$ cat src/rtl/spi_pkg.sv
// Shared SPI command, loader state and bank types for the UART-to-flash path.
// Used by flash_load_ctrl and pp_bank_tracker.
package spi_pkg;

   typedef enum logic [1:0] {
      CMD_NONE  = 2'd0,
      CMD_ERASE = 2'd1,
      CMD_WRITE = 2'd2,
      CMD_END   = 2'd3
   } cmd_t;

   typedef enum logic [2:0] {
      ST_ERASE = 3'd0,
      ST_IDLE  = 3'd1,
      ST_WRITE = 3'd2,
      ST_END   = 3'd3,
      ST_DONE  = 3'd4
   } load_state_t;

   typedef enum logic {
      BANK_FREE   = 1'b0,
      BANK_LOADED = 1'b1
   } bank_t;

   localparam int BLOCK_SIZE_DEFAULT = 256;

   function automatic cmd_t state_cmd(input load_state_t s);
      cmd_t c;
      unique case (s)
         ST_ERASE: c = CMD_ERASE;
         ST_WRITE: c = CMD_WRITE;
         ST_END:   c = CMD_END;
         default:  c = CMD_NONE;
      endcase
      return c;
   endfunction

endpackage

$ cat src/rtl/pp_bank_tracker.sv
// Ping-pong bank ownership: commit detection, FREE/LOADED flags, lengths, overrun.
// FLASH_LOAD_CTRL_STATS_EN adds the sticky partial_seen_o output.
module pp_bank_tracker
   import spi_pkg::*;
#(
   parameter int BLOCK_SIZE = BLOCK_SIZE_DEFAULT,
   parameter int LEN_W      = $clog2(BLOCK_SIZE) + 1
) (
   input  logic                  clk_i,
   input  logic                  rst_i,
   input  logic                  fill_full_i,
   input  logic                  fill_timeout_i,
   input  logic [LEN_W-1:0]      fill_count_i,
   input  logic                  commit_en_i,
   input  logic                  drain_free_i,
   output logic                  fill_sel_o,
   output logic                  drain_sel_o,
   output logic                  fill_ready_o,
   output logic [1:0]            loaded_o,
   output logic [1:0][LEN_W-1:0] len_o,
   output logic                  commit_o,
   output logic                  overrun_o
`ifdef FLASH_LOAD_CTRL_STATS_EN
   ,
   output logic                  partial_seen_o
`endif
);

   localparam logic [LEN_W-1:0] FULL_LEN = LEN_W'(BLOCK_SIZE);

   bank_t                  bank_q [2];
   bank_t                  bank_d [2];
   logic [1:0][LEN_W-1:0]  len_q, len_d;
   logic                   fill_sel_q, fill_sel_d;
   logic                   drain_sel_q, drain_sel_d;
   logic                   overrun_q, overrun_d;
   logic                   timeout_q;
   logic                   to_edge;
   logic                   commit_ok;
   logic [LEN_W-1:0]       commit_len;

   assign to_edge      = fill_timeout_i & ~timeout_q & (fill_count_i != '0);
   assign commit_o     = fill_full_i | to_edge;
   assign commit_len   = fill_full_i ? FULL_LEN : fill_count_i;
   assign fill_ready_o = (bank_q[fill_sel_q] == BANK_FREE);
   assign commit_ok    = commit_en_i & commit_o & fill_ready_o;

   // A bank freed this cycle only becomes visible to commits next cycle.
   always_comb begin
      bank_d      = bank_q;
      len_d       = len_q;
      fill_sel_d  = fill_sel_q;
      drain_sel_d = drain_sel_q;
      overrun_d   = overrun_q;
      if (drain_free_i) begin
         bank_d[drain_sel_q] = BANK_FREE;
         drain_sel_d         = ~drain_sel_q;
      end
      if (commit_ok) begin
         bank_d[fill_sel_q] = BANK_LOADED;
         len_d[fill_sel_q]  = commit_len;
         fill_sel_d         = ~fill_sel_q;
      end
      if (commit_en_i && commit_o && !fill_ready_o) begin
         overrun_d = 1'b1;
      end
   end

   always_ff @(posedge clk_i) begin
      if (rst_i) begin
         bank_q      <= '{BANK_FREE, BANK_FREE};
         len_q       <= {FULL_LEN, FULL_LEN};
         fill_sel_q  <= 1'b0;
         drain_sel_q <= 1'b0;
         overrun_q   <= 1'b0;
         timeout_q   <= 1'b0;
      end else begin
         bank_q      <= bank_d;
         len_q       <= len_d;
         fill_sel_q  <= fill_sel_d;
         drain_sel_q <= drain_sel_d;
         overrun_q   <= overrun_d;
         timeout_q   <= fill_timeout_i;
      end
   end

`ifdef FLASH_LOAD_CTRL_STATS_EN
   logic partial_q;

   always_ff @(posedge clk_i) begin
      if (rst_i) begin
         partial_q <= 1'b0;
      end else if (commit_ok && (commit_len < FULL_LEN)) begin
         partial_q <= 1'b1;
      end
   end

   assign partial_seen_o = partial_q;
`endif

   assign loaded_o    = {bank_q[1] == BANK_LOADED, bank_q[0] == BANK_LOADED};
   assign len_o       = len_q;
   assign fill_sel_o  = fill_sel_q;
   assign drain_sel_o = drain_sel_q;
   assign overrun_o   = overrun_q;

endmodule

$ cat src/rtl/flash_load_ctrl.sv
// UART-to-SPI-flash load sequencer: ERASE -> WRITE* -> END over ping-pong banks.
// FLASH_LOAD_CTRL_STATS_EN adds blocks_written and partial_seen outputs.
module flash_load_ctrl
   import spi_pkg::*;
#(
   parameter int                BLOCK_SIZE = BLOCK_SIZE_DEFAULT,
   parameter int                ADDR_W     = 24,
   parameter logic [ADDR_W-1:0] BASE_ADDR  = '0,
   parameter int                LEN_W      = $clog2(BLOCK_SIZE) + 1
) (
   input  logic              clk,
   input  logic              rst,
   input  logic              fill_full,
   input  logic              fill_timeout,
   input  logic [LEN_W-1:0]  fill_count,
   output logic              fill_sel,
   output logic              fill_ready,
   output logic              drain_sel,
   output cmd_t              spi_cmd,
   input  logic              spi_done,
   output logic [ADDR_W-1:0] spi_addr,
   output logic [LEN_W-1:0]  spi_len,
   output logic              overrun,
   output logic              load_done
`ifdef FLASH_LOAD_CTRL_STATS_EN
   ,
   output logic [ADDR_W-1:0] blocks_written,
   output logic              partial_seen
`endif
);

   localparam logic [LEN_W-1:0]  FULL_LEN = LEN_W'(BLOCK_SIZE);
   localparam logic [ADDR_W-1:0] ADDR_INC = ADDR_W'(BLOCK_SIZE);

   load_state_t           state_q, state_d;
   cmd_t                  spi_cmd_q;
   logic [ADDR_W-1:0]     spi_addr_q, spi_addr_d;
   logic [LEN_W-1:0]      spi_len_q, spi_len_d;
   logic                  written_any_q, written_any_d;
   logic                  load_done_q;
   logic                  drain_free;
   logic                  commit;
   logic                  len_sel;
   logic [1:0]            loaded;
   logic [1:0][LEN_W-1:0] len;

   assign drain_free = (state_q == ST_WRITE) && spi_done;

   pp_bank_tracker #(
      .BLOCK_SIZE (BLOCK_SIZE),
      .LEN_W      (LEN_W)
   ) u_banks (
      .clk_i          (clk),
      .rst_i          (rst),
      .fill_full_i    (fill_full),
      .fill_timeout_i (fill_timeout),
      .fill_count_i   (fill_count),
      .commit_en_i    (state_q != ST_DONE),
      .drain_free_i   (drain_free),
      .fill_sel_o     (fill_sel),
      .drain_sel_o    (drain_sel),
      .fill_ready_o   (fill_ready),
      .loaded_o       (loaded),
      .len_o          (len),
      .commit_o       (commit),
      .overrun_o      (overrun)
`ifdef FLASH_LOAD_CTRL_STATS_EN
      ,
      .partial_seen_o (partial_seen)
`endif
   );

   // Back-to-back only on a bank already loaded; a same-cycle commit waits in IDLE.
   always_comb begin
      state_d = state_q;
      unique case (state_q)
         ST_ERASE: begin
            if (spi_done) state_d = ST_IDLE;
         end
         ST_IDLE: begin
            if (loaded[drain_sel]) begin
               state_d = ST_WRITE;
            end else if (fill_timeout && written_any_q &&
                         (loaded == 2'b00) && !commit) begin
               state_d = ST_END;
            end
         end
         ST_WRITE: begin
            if (spi_done) begin
               state_d = loaded[~drain_sel] ? ST_WRITE : ST_IDLE;
            end
         end
         ST_END: begin
            if (spi_done) state_d = ST_DONE;
         end
         ST_DONE: begin
            state_d = ST_DONE;
         end
         default: begin
            state_d = ST_ERASE;
         end
      endcase
   end

   assign len_sel = drain_sel ^ (state_q == ST_WRITE);

   always_comb begin
      spi_addr_d    = spi_addr_q;
      spi_len_d     = spi_len_q;
      written_any_d = written_any_q | drain_free;
      if (drain_free) begin
         spi_addr_d = spi_addr_q + ADDR_INC;
      end
      if ((state_d == ST_WRITE) && ((state_q != ST_WRITE) || spi_done)) begin
         spi_len_d = len[len_sel];
      end
   end

   always_ff @(posedge clk) begin
      if (rst) begin
         state_q       <= ST_ERASE;
         spi_cmd_q     <= CMD_ERASE;
         spi_addr_q    <= BASE_ADDR;
         spi_len_q     <= FULL_LEN;
         written_any_q <= 1'b0;
         load_done_q   <= 1'b0;
      end else begin
         state_q       <= state_d;
         spi_cmd_q     <= state_cmd(state_d);
         spi_addr_q    <= spi_addr_d;
         spi_len_q     <= spi_len_d;
         written_any_q <= written_any_d;
         load_done_q   <= (state_d == ST_DONE);
      end
   end

`ifdef FLASH_LOAD_CTRL_STATS_EN
   logic [ADDR_W-1:0] blocks_q;

   always_ff @(posedge clk) begin
      if (rst) begin
         blocks_q <= '0;
      end else if (drain_free) begin
         blocks_q <= blocks_q + ADDR_W'(1);
      end
   end

   assign blocks_written = blocks_q;
`endif

   assign spi_cmd   = spi_cmd_q;
   assign spi_addr  = spi_addr_q;
   assign spi_len   = spi_len_q;
   assign load_done = load_done_q;

endmodule

$ cat config.mk
export PLATFORM = asap7
export DESIGN_NAME = flash_load_ctrl
export DESIGN_NICKNAME = d
export VERILOG_FILES = /design/src/rtl/spi_pkg.sv /design/src/rtl/pp_bank_tracker.sv /design/src/rtl/flash_load_ctrl.sv
export SDC_FILE = /design/constraint.sdc
export NUM_CORES = 1
export LEC_CHECK = 0
export ABC_AREA = 1
export BUFFER_PORTS_ARGS = -buffer_cell BUFx4_ASAP7_75t_R
export CORE_MARGIN = 1
export CORE_UTILIZATION = 50
export CORNER = BC
export DETAILED_ROUTE_END_ITERATION = 10
export PLACE_DENSITY = 0.73
export SLEW_MARGIN = 40
export SYNTH_ARGS = -nofsm -noshare
export SYNTH_HDL_FRONTEND = slang
export SYNTH_SLANG_ARGS = --single-unit
$ cat constraint.sdc
# times in ps, capacitances in fF
create_clock -name clk -period 260 [get_ports clk]
set_input_delay 52 -clock clk [delete_from_list [all_inputs] [get_ports clk]]
set_output_delay 52 -clock clk [all_outputs]
set_load 0.5 [all_outputs]
==> results of run 1 <==
[kinds of logic (layout without fill, tap and decap cells)]
logic type | Yosys count | in the layout
buf+inv | 95 | 128
compound gates | 83 | 83
other cells | 1 | 8
flops | 55 | 55
xor+xnor | 1 | 1
simple gates | 133 | 133
[cells in the mapped netlist, types with 3 or more instances]
cell type  number
NOR2x1         59
OR4x1           8
INVx1          68
INVx2           3
OA21x2          8
DFFHQNx1       55
NAND3x1         6
NAND2x1        27
AO21x1         29
AND3x1         10
AOI21x1        26
OAI21x1        18
BUFx6f          3
AND2x2          8
BUFx2          19
NAND2x2         4
[final cells by class]
class | instances | area (um^2) | area share
clock buffers | 5 | 0.365 | 0.00741
clock inverters | 3 | 0.292 | 0.00593
inverters | 72 | 3.22 | 0.0655
multi-input cells | 217 | 22.1 | 0.449
flip-flops and latches | 55 | 16.0 | 0.326
well taps | 68 | 1.98 | 0.0403
tie cells | 8 | 0.350 | 0.00711
repair buffers | 48 | 4.86 | 0.0987
[worst max-delay path, cell delays in order, from the launching register on]
cell      delay (ps)
DFFHQNx1          65
AND2x4            23
AO21x1            19
NAND2x1            9
AND3x2            26
NAND2x2            9
AOI21x1           35
NOR2x1            16
NOR2x1            10
[registers in the layout (all words and copies together), names as in the netlist]
name	count
u_banks.len_o	18
u_banks.overrun_o	1
spi_addr	16
written_any_q	1
load_done	1
u_banks.drain_sel_o	1
u_banks.fill_sel_o	1
state_q	2
spi_len	9
spi_cmd	2
u_banks.loaded_o	2
u_banks.timeout_q	1
[through the flow]
| stage | util | hold slack, ps |
|---|---|---|
| 5_1_grt | 0.580 | 17.2 |
| 4_1_cts | 0.580 | 19.6 |
| 3_5_place_dp | 0.573 | 36.3 |
| 6_report | 0.580 | 20.2 |
| 3_3_place_gp | 0.573 | 36.1 |
| 2_1_floorplan | - | 35.2 |
[per-layer routing]
| metal | up-vias | share of wire | global-route usage |
|---|---|---|---|
| M3 | 107 | 0.48 | 0.141 |
| M1 | 1204 | - | - |
| M7 | - | 0 | 0 |
| M6 | 0 | 0 | 0 |
| M4 | 31 | 0.077 | 0.0260 |
| M5 | 0 | 0.039 | 0.0217 |
| M2 | 1451 | 0.40 | 0.157 |
[power breakdown]
group	switching, mW	internal, mW
clock	0.113	0.0371
combinational	0.101	0.0751
sequential	0.0142	0.352
total	0.228	0.464
[cell usage in the layout (no fill, tap or decap)]
cell,n
AND3x2,1
INVx1,68
BUFx2,5
BUFx4,45
INVx2,3
OR4x1,8
AND2x4,1
AND3x1,10
TIELOx1,8
NAND2x1,27
NAND3x1,6
AO21x1,29
NOR2x2,1
NOR2x1,59
OA21x2,8
AOI21x1,26
OR3x1,1
INVx3,2
NOR3x1,2
AND2x2,8
NAND2x2,4
DFFHQNx1,55
AND4x1,2
BUFx3,3
OR2x2,1
AOI221x1,1
INVx6,1
XOR2x2,1
AO32x1,1
INVx5,1
OAI21x1,18
NOR3x2,2
[final timing paths]
check	from	end	slack, ps	cells past startpoint
setup reg to reg	u_banks.drain_sel_o	spi_len[0]	30	8
hold / removal	fill_timeout	u_banks.timeout_q	20	3
hold reg to reg	spi_addr[19]	spi_addr[19]	38	1
setup / recovery	u_banks.drain_sel_o	spi_len[0]	30	8
==> flow_metrics.tcl, run 1 <==
set metrics [dict create \
    outcome "finished clean" \
    required_ps 294 \
    post-route-period-util 0.883 \
    tightest_slew_ps 81.2 \
    finalHoldViolCount 0 \
    drtIter0Drc 32 \
    ant_nets 0 \
    clock_skew_ps 5.11 \
    max_freq_mhz 4360 \
    root_buffer "BUFx2" \
    synthFlopType "DFFHQNx1" \
    critPathKind "reg2reg" \
    start_util 0.511 \
    firstDrtPassIters 3 \
    drc 0 \
    portBuffers 45 \
    post_cts_resized 0 \
    io_pins 54 \
    post-cts-setup-buffer-count 0 \
    fin_cells 476 \
    maxCapViolCount 0 \
    synth-seq-cells 55 \
    layout_setup_ws_ps 30.4 \
    htree_levels 2 \
    m4_length_um 54 \
    grt_max_degree 30 \
    max-vdd-ir-drop_uv 3610 \
    synthCells 368 \
    synthTopCellsByArea "DFFHQNx1, NOR2x1, AOI21x1" \
    grt_pass1_wl_um 1170 \
    final_area_um2 49.2 \
    maxSlewHeadroom 0.746 \
    min_path_type "in2reg" \
    wl_m2_um 278 \
    synth_xor_area_frac 0.00370 \
    pre_cts_slack_ps 19.6 \
    diodes 0 \
    n_fill_cell 492 \
    placed_cells 468 \
    critPathArrivalTime_ps 264 \
    cts_buffers 5 \
    netlist_area_um2 43.3 \
    clock_path_buffers 2 \
    synth_top_area_share 0.370 \
    grt_pass1_vias 2702 \
    die_area_um2 128 \
    leakage_nw 28.8 \
    synth_comb_area_leader "simple AND/OR/NAND/NOR gates" \
    drt_wl_total_um 698 \
    setup_violations 0 \
    ys_warn_count 1 \
    rsz0062_at_grt "false" \
    drive_above_1_share 0.213 \
    dp_hpwl_um 543 \
    m3WireLength_um 337 \
    route.vias.total 2793 \
    finalPower_uw 693 \
    overflow 0 \
    die_y_um 11.3 \
    setup_tns_ps 0 \
    clkSinkCount 55 \
    gp_congestion 0.532 \
    row_count 34 \
    core_area_um2 84.8 \
    yosys.area_share.simple 0.303 \
    vias_per_cell 5.87 \
    grt.total_usage 0.0707 \
    placed_area_um2 48.6 \
    clk_pin_slew_ps 40 \
    synthArstFlopShare 0 \
    end_kind "flop" \
    hold_buffers 0 \
    power_density_nw_per_um2 14100 \
    slew_violations 0 \
    cts_tree "done" \
    synthDistinctLibCells 30 \
    syn2layout_area_growth_pct 13.6 \
    drt-wirelength-per-cell_um 1.47 \
    synth_top_cell_by_area "DFFHQNx1" \
    synth_fa_ha_area_frac 0 \
    die_w_um 11.3 \
    clkLatencyLatePin_ps 45 \
    finalCriticalPeriod_ps 230 \
    crit_path_max_fanout 9 \
    ys_seq_area_frac 0.370 \
    nets 421 \
    timing.critical_path.from_type "flop" \
    synth_compound_area_frac 0.203 \
    syn_area_per_cell_um2 0.118 \
]
Power figures use the tool's default switching activity.
==> run 2: changes to the inputs <==
Settings changed: PLACE_DENSITY 0.73 to 0.82.
==> run 2 against run 1 <==
- via count decreased by 0.57%
- register-to-register slack about the same
- global-route usage shrank 0.15 points
- clock power is 33% higher
- flip-flop and latch count did not move
- utilization grew 0.81 points
- clock skew down 0.32 ps
- setup slack worse by 1.5 ps
- wire length fell by 1.7%
- fmax fell by 0.63%
- first-iteration DRC count increased by 13%
- critical endpoint is now spi_len[2]
- largest cell class unchanged
==> flow_metrics.tcl, run 2 (synthesis gave the netlist of run 1 again) <==
set metrics [dict create \
    outcome "finished clean" \
    multi_input_area_um2 22.1 \
    clkLatencyLatePin_ps 44 \
    grt_max_degree 27 \
    max-vdd-ir-drop_uv 5170 \
    min_from "fill_timeout" \
    m4_length_um 62 \
    largest_reg_flops 18 \
    grt_pass1_wl_um 1170 \
    setup_violations 0 \
    nets 424 \
    end_kind "flop" \
    required_ps 294 \
    rsz0062_at_grt "false" \
    finalPower_uw 742 \
    start_util 0.511 \
    critPathArrivalTime_ps 265 \
    diodes 0 \
    maxSlewHeadroom 0.737 \
    drive_above_1_share 0.219 \
    ant_nets 0 \
    htree_levels 2 \
    timing.critical_path.from_type "flop" \
    clk_pin_slew_ps 38 \
    post-route-period-util 0.889 \
    die_y_um 11.3 \
    syn2layout_area_growth_pct 15.2 \
    regToRegStartpoint "u_banks.drain_sel_o" \
    wl_m2_um 266 \
    drt_wl_total_um 686 \
    gr-max-usage-layer "M2" \
    clkSinkCount 55 \
    grt_util_m2 0.152 \
    crit_path_max_fanout 9 \
    cts_buffers 5 \
    cts_tree "done" \
    finalHoldViolCount 0 \
    clock_skew_ps 4.79 \
    n_fill_cell 461 \
    root_buffer "BUFx2" \
    route.vias.total 2777 \
    post-cts-setup-buffer-count 0 \
    leakage_nw 29.5 \
    max_freq_mhz 4330 \
    drc 0 \
    portBuffers 45 \
    worstRegToRegCells 8 \
    r2r-end "spi_len[2]" \
    maxCapViolCount 0 \
    worstHoldEndpoint "u_banks.timeout_q" \
    m3_usage 0.142 \
    power_density_nw_per_um2 14900 \
    dp_hpwl_um 550 \
    min_path_type "in2reg" \
    firstDrtPassIters 2 \
    hold_buffers 0 \
    critPathKind "reg2reg" \
    m3WireLength_um 334 \
    row_count 34 \
    slew_violations 0 \
    layout_common_cells "INVx1, NOR2x1, DFFHQNx1" \
    seqCellArea_um2 16.0 \
    drtIter0Drc 36 \
    finalCriticalPeriod_ps 231 \
    post_cts_resized 0 \
    overflow 0 \
    vias_per_cell 5.80 \
    worst-r2r-setup-slack_ps 29 \
    gp_congestion 0.518 \
    clock_path_buffers 2 \
    grt.total_usage 0.0693 \
    whs_path_depth 3 \
    tightest_slew_ps 84.1 \
    setup_tns_ps 0 \
    drt-wirelength-per-cell_um 1.43 \
    core_area_um2 84.8 \
    layout_commonest_cell "INVx1" \
    io_pins 54 \
    die_area_um2 128 \
    die_w_um 11.3 \
    grt_pass1_vias 2739 \
    use_m4 0.0257 \
]
run 2: cell types whose count changed in the layout (fill, tap and decap cells not counted):
cell | previous run | this run
BUFx24 | 0 | 1
BUFx3 | 3 | 5
BUFx4f | 0 | 1
BUFx6f | 0 | 1
INVx3 | 2 | 1
INVx6 | 1 | 0
run 2: area by class of cell:
| class | count | share of cell area |
|---|---|---|
| Timing Repair Buffer | 51 | 0.104 |
| Multi-Input combinational cell | 217 | 0.443 |
| Tie cell | 8 | 0.00701 |
| Inverter | 72 | 0.0646 |
| Sequential cell | 55 | 0.321 |
| Clock inverter | 1 | 0.00205 |
| Clock buffer | 7 | 0.0184 |
| Tap cell | 68 | 0.0397 |
run 2: routing by layer:
layer | vias up | share of wire
M1 | 1210 | -
M2 | 1434 | 0.39
M3 | 104 | 0.49
M4 | 29 | 0.090
M5 | 0 | 0.032
M6 | 0 | 0
M7 | - | 0
run 2: how the worst max path moves through the flow:
stage | startpoint | endpoint | slack (ps) | cells after the start
floorplan | fill_full | u_banks.len_o[13] | 52 | 9
global placement | spi_done | spi_len[3] | 29 | 9
detailed placement | spi_done | spi_len[2] | 27 | 9
CTS | u_banks.drain_sel_o | spi_len[2] | 30 | 8
global route | u_banks.drain_sel_o | spi_len[0] | 19 | 8
finish | u_banks.drain_sel_o | spi_len[2] | 29 | 8
run 2: critical path: stages (launching register included):
cell and delay, ps:
DFFHQNx1 66, AND2x4 24, AO21x1 19, NAND2x1 9, AND3x2 26, NAND2x2 9
AOI21x1 35, NOR2x1 16, NOR2x1 10
run 2: through the flow:
step	hold slack (ps)	cells	area [um^2]	setup slack, ps	utilization
4_1_cts	21.7	479	49.9	30.3	0.589
3_3_place_gp	36.2	471	48.9	29.1	0.577
5_1_grt	20.9	479	49.9	19.4	0.589
6_report	22.1	479	49.9	29.0	0.589
3_5_place_dp	37.0	471	48.9	26.8	0.577
2_1_floorplan	35.2	375	43.6	51.8	-
run 2: where the power goes:
part	leakage [nW]	switching [mW]	internal, mW
combinational	19.8	0.101	0.0762
clock	0.843	0.108	0.0910
sequential	8.88	0.0140	0.352
total	29.5	0.223	0.519
==> run 3: changes to the inputs <==
Settings changed: CORE_UTILIZATION 50 to 40, PLACE_DENSITY 0.82 to 0.7.
==> run 3 against run 2 <==
- flip-flop and latch count unchanged
- non-clock buffer count is 2 lower
- global-route usage is 1.1 points lower
- first-iteration DRC count is 36% higher
- clock power decreased by 8%
- utilization fell by 12 points
- critical path depth did not move
- final area decreased by 0.29%
- clock skew up 1.2 ps
- fmax up 2.7%
- critical path type unchanged
- largest cell class unchanged
==> flow_metrics.tcl, run 3 (synthesis gave the netlist of run 1 again) <==
set metrics [dict create \
    tightest_slew_ps 72.7 \
    crit_path_max_fanout 9 \
    max_stage_delay_ps 59 \
    max_freq_mhz 4450 \
    drtIter0Drc 49 \
    clk_pin_slew_ps 36 \
    maxCapViolCount 0 \
    root_buffer "BUFx2" \
    p_seq_frac 0.505 \
    layout_commonest_cell "INVx1" \
    finalPower_uw 725 \
    firstDrtPassIters 3 \
    dp_hpwl_um 549 \
    final_area_um2 49.7 \
    drc 0 \
    diodes 0 \
    gp_congestion 0.505 \
    overflow 0 \
    cellInternalPower_uw 507 \
    route.vias.total 2812 \
    p_sw_uw 217 \
    placed_cells 477 \
    setup_tns_ps 0 \
    worst-r2r-setup-slack_ps 35 \
    grt_pass1_wl_um 1170 \
    wl_m2_um 286 \
    crit_slowest_cell "DFFHQNx1" \
    clkLatencyLatePin_ps 44 \
    die_w_um 12.4 \
    timing.critical_path.from_type "flop" \
    outcome "finished clean" \
    ant_nets 0 \
    htree_levels 2 \
    rsz0062_at_grt "false" \
    max-vdd-ir-drop_uv 4680 \
    largest_reg_flops 18 \
    portBuffers 45 \
    clock_path_buffers 2 \
    layout_common_cells "INVx1, NOR2x1, DFFHQNx1" \
    grt_pass1_vias 2707 \
    drt-wirelength-per-cell_um 1.44 \
    vias_per_cell 5.81 \
    syn2layout_area_growth_pct 14.8 \
    critPathBufInv 0 \
    die_y_um 12.4 \
    slew_violations 0 \
    fin_cells 484 \
    combPwrFrac 0.243 \
    post-cts-setup-buffer-count 0 \
    drt_wl_total_um 696 \
    nets 422 \
    critPathArrivalTime_ps 257 \
    swShare 0.300 \
    core_area_um2 106 \
    m4_length_um 61 \
    end_kind "flop" \
    finalCriticalPeriod_ps 225 \
    required_ps 292 \
    critPathKind "reg2reg" \
    maxSlewHeadroom 0.773 \
    p_clk_frac 0.252 \
    setup_violations 0 \
    drive_above_1_share 0.213 \
    placed_area_um2 48.9 \
    path_cells "NAND2x2, NOR3x2, NAND2x1, AND3x2, NAND2x2, AOI21x1, NOR2x1, NOR2x1" \
    clkSinkCount 55 \
    row_count 38 \
    post-route-period-util 0.865 \
    m3WireLength_um 326 \
    cts_buffers 5 \
    post_cts_resized 0 \
    clock_skew_ps 6.02 \
    start_util 0.407 \
    cts_tree "done" \
    finalHoldViolCount 0 \
    grt_max_degree 28 \
    hold_buffers 0 \
    power_density_nw_per_um2 14600 \
    critPathTopFamily "simple AND/OR/NAND/NOR gates" \
    leakage_nw 29.2 \
    die_area_um2 154 \
    io_pins 54 \
    grt.total_usage 0.0581 \
    min_path_type "in2reg" \
]
-- run 3: cell count changes in the layout (fill, tap and decap cells not counted) --
cell / previous run / this run
BUFx3: 5 / 4
BUFx4f: 1 / 0
BUFx6f: 1 / 0
INVx3: 1 / 2
INVx5: 1 / 0
-- run 3: power groups by stage --
stage	logic [mW]	clock network, mW	registers [mW]
global placement	0.175	0	0.378
CTS	0.177	0.186	0.366
floorplan	0.149	0	0.377
finish	0.176	0.183	0.366
detailed placement	0.176	0	0.379
global route	0.186	0.194	0.368
-- run 3: stage by stage --
stage | setup WS (ps) | util | hold slack (ps)
4_1_cts | 34.4 | 0.468 | 21.6
6_report | 35.1 | 0.468 | 22.0
2_1_floorplan | 51.8 | - | 35.2
3_3_place_gp | 18.5 | 0.459 | 36.3
5_1_grt | 24.3 | 0.468 | 19.8
3_5_place_dp | 15.2 | 0.459 | 36.4
-- run 3: worst register-to-register path, stage delays in order (launching register included) --
cell	delay (ps)
DFFHQNx1	59
NAND2x2	20
NOR3x2	20
NAND2x1	16
AND3x2	27
NAND2x2	9
AOI21x1	35
NOR2x1	19
NOR2x1	10
-- run 3: path summary, 6_finish.rpt --
check / startpoint / to / cells after the start
hold reg to reg: spi_addr[19] / spi_addr[19] / 1
hold / removal: fill_timeout / u_banks.timeout_q / 3
setup reg to reg: load_done / spi_len[1] / 8
setup / recovery: load_done / spi_len[1] / 8
-- run 3: area by class of cell --
cell class	instances	area (um^2)
clock buffers	6	0.802
flip-flops and latches	55	16.0
repair buffers	49	4.94
fillers	584	56.6
tie cells	8	0.350
multi-input cells	217	22.1
inverters	72	3.22
clock inverters	1	0.0729
well taps	76	2.22
-- run 3: per-layer routing --
layer	vias up	part of all wire	GRT usage
M7	-	0	0
M6	0	0	0
M5	0	0.030	0.0139
M4	26	0.088	0.0247
M3	120	0.47	0.117
M2	1461	0.41	0.129
M1	1205	-	-
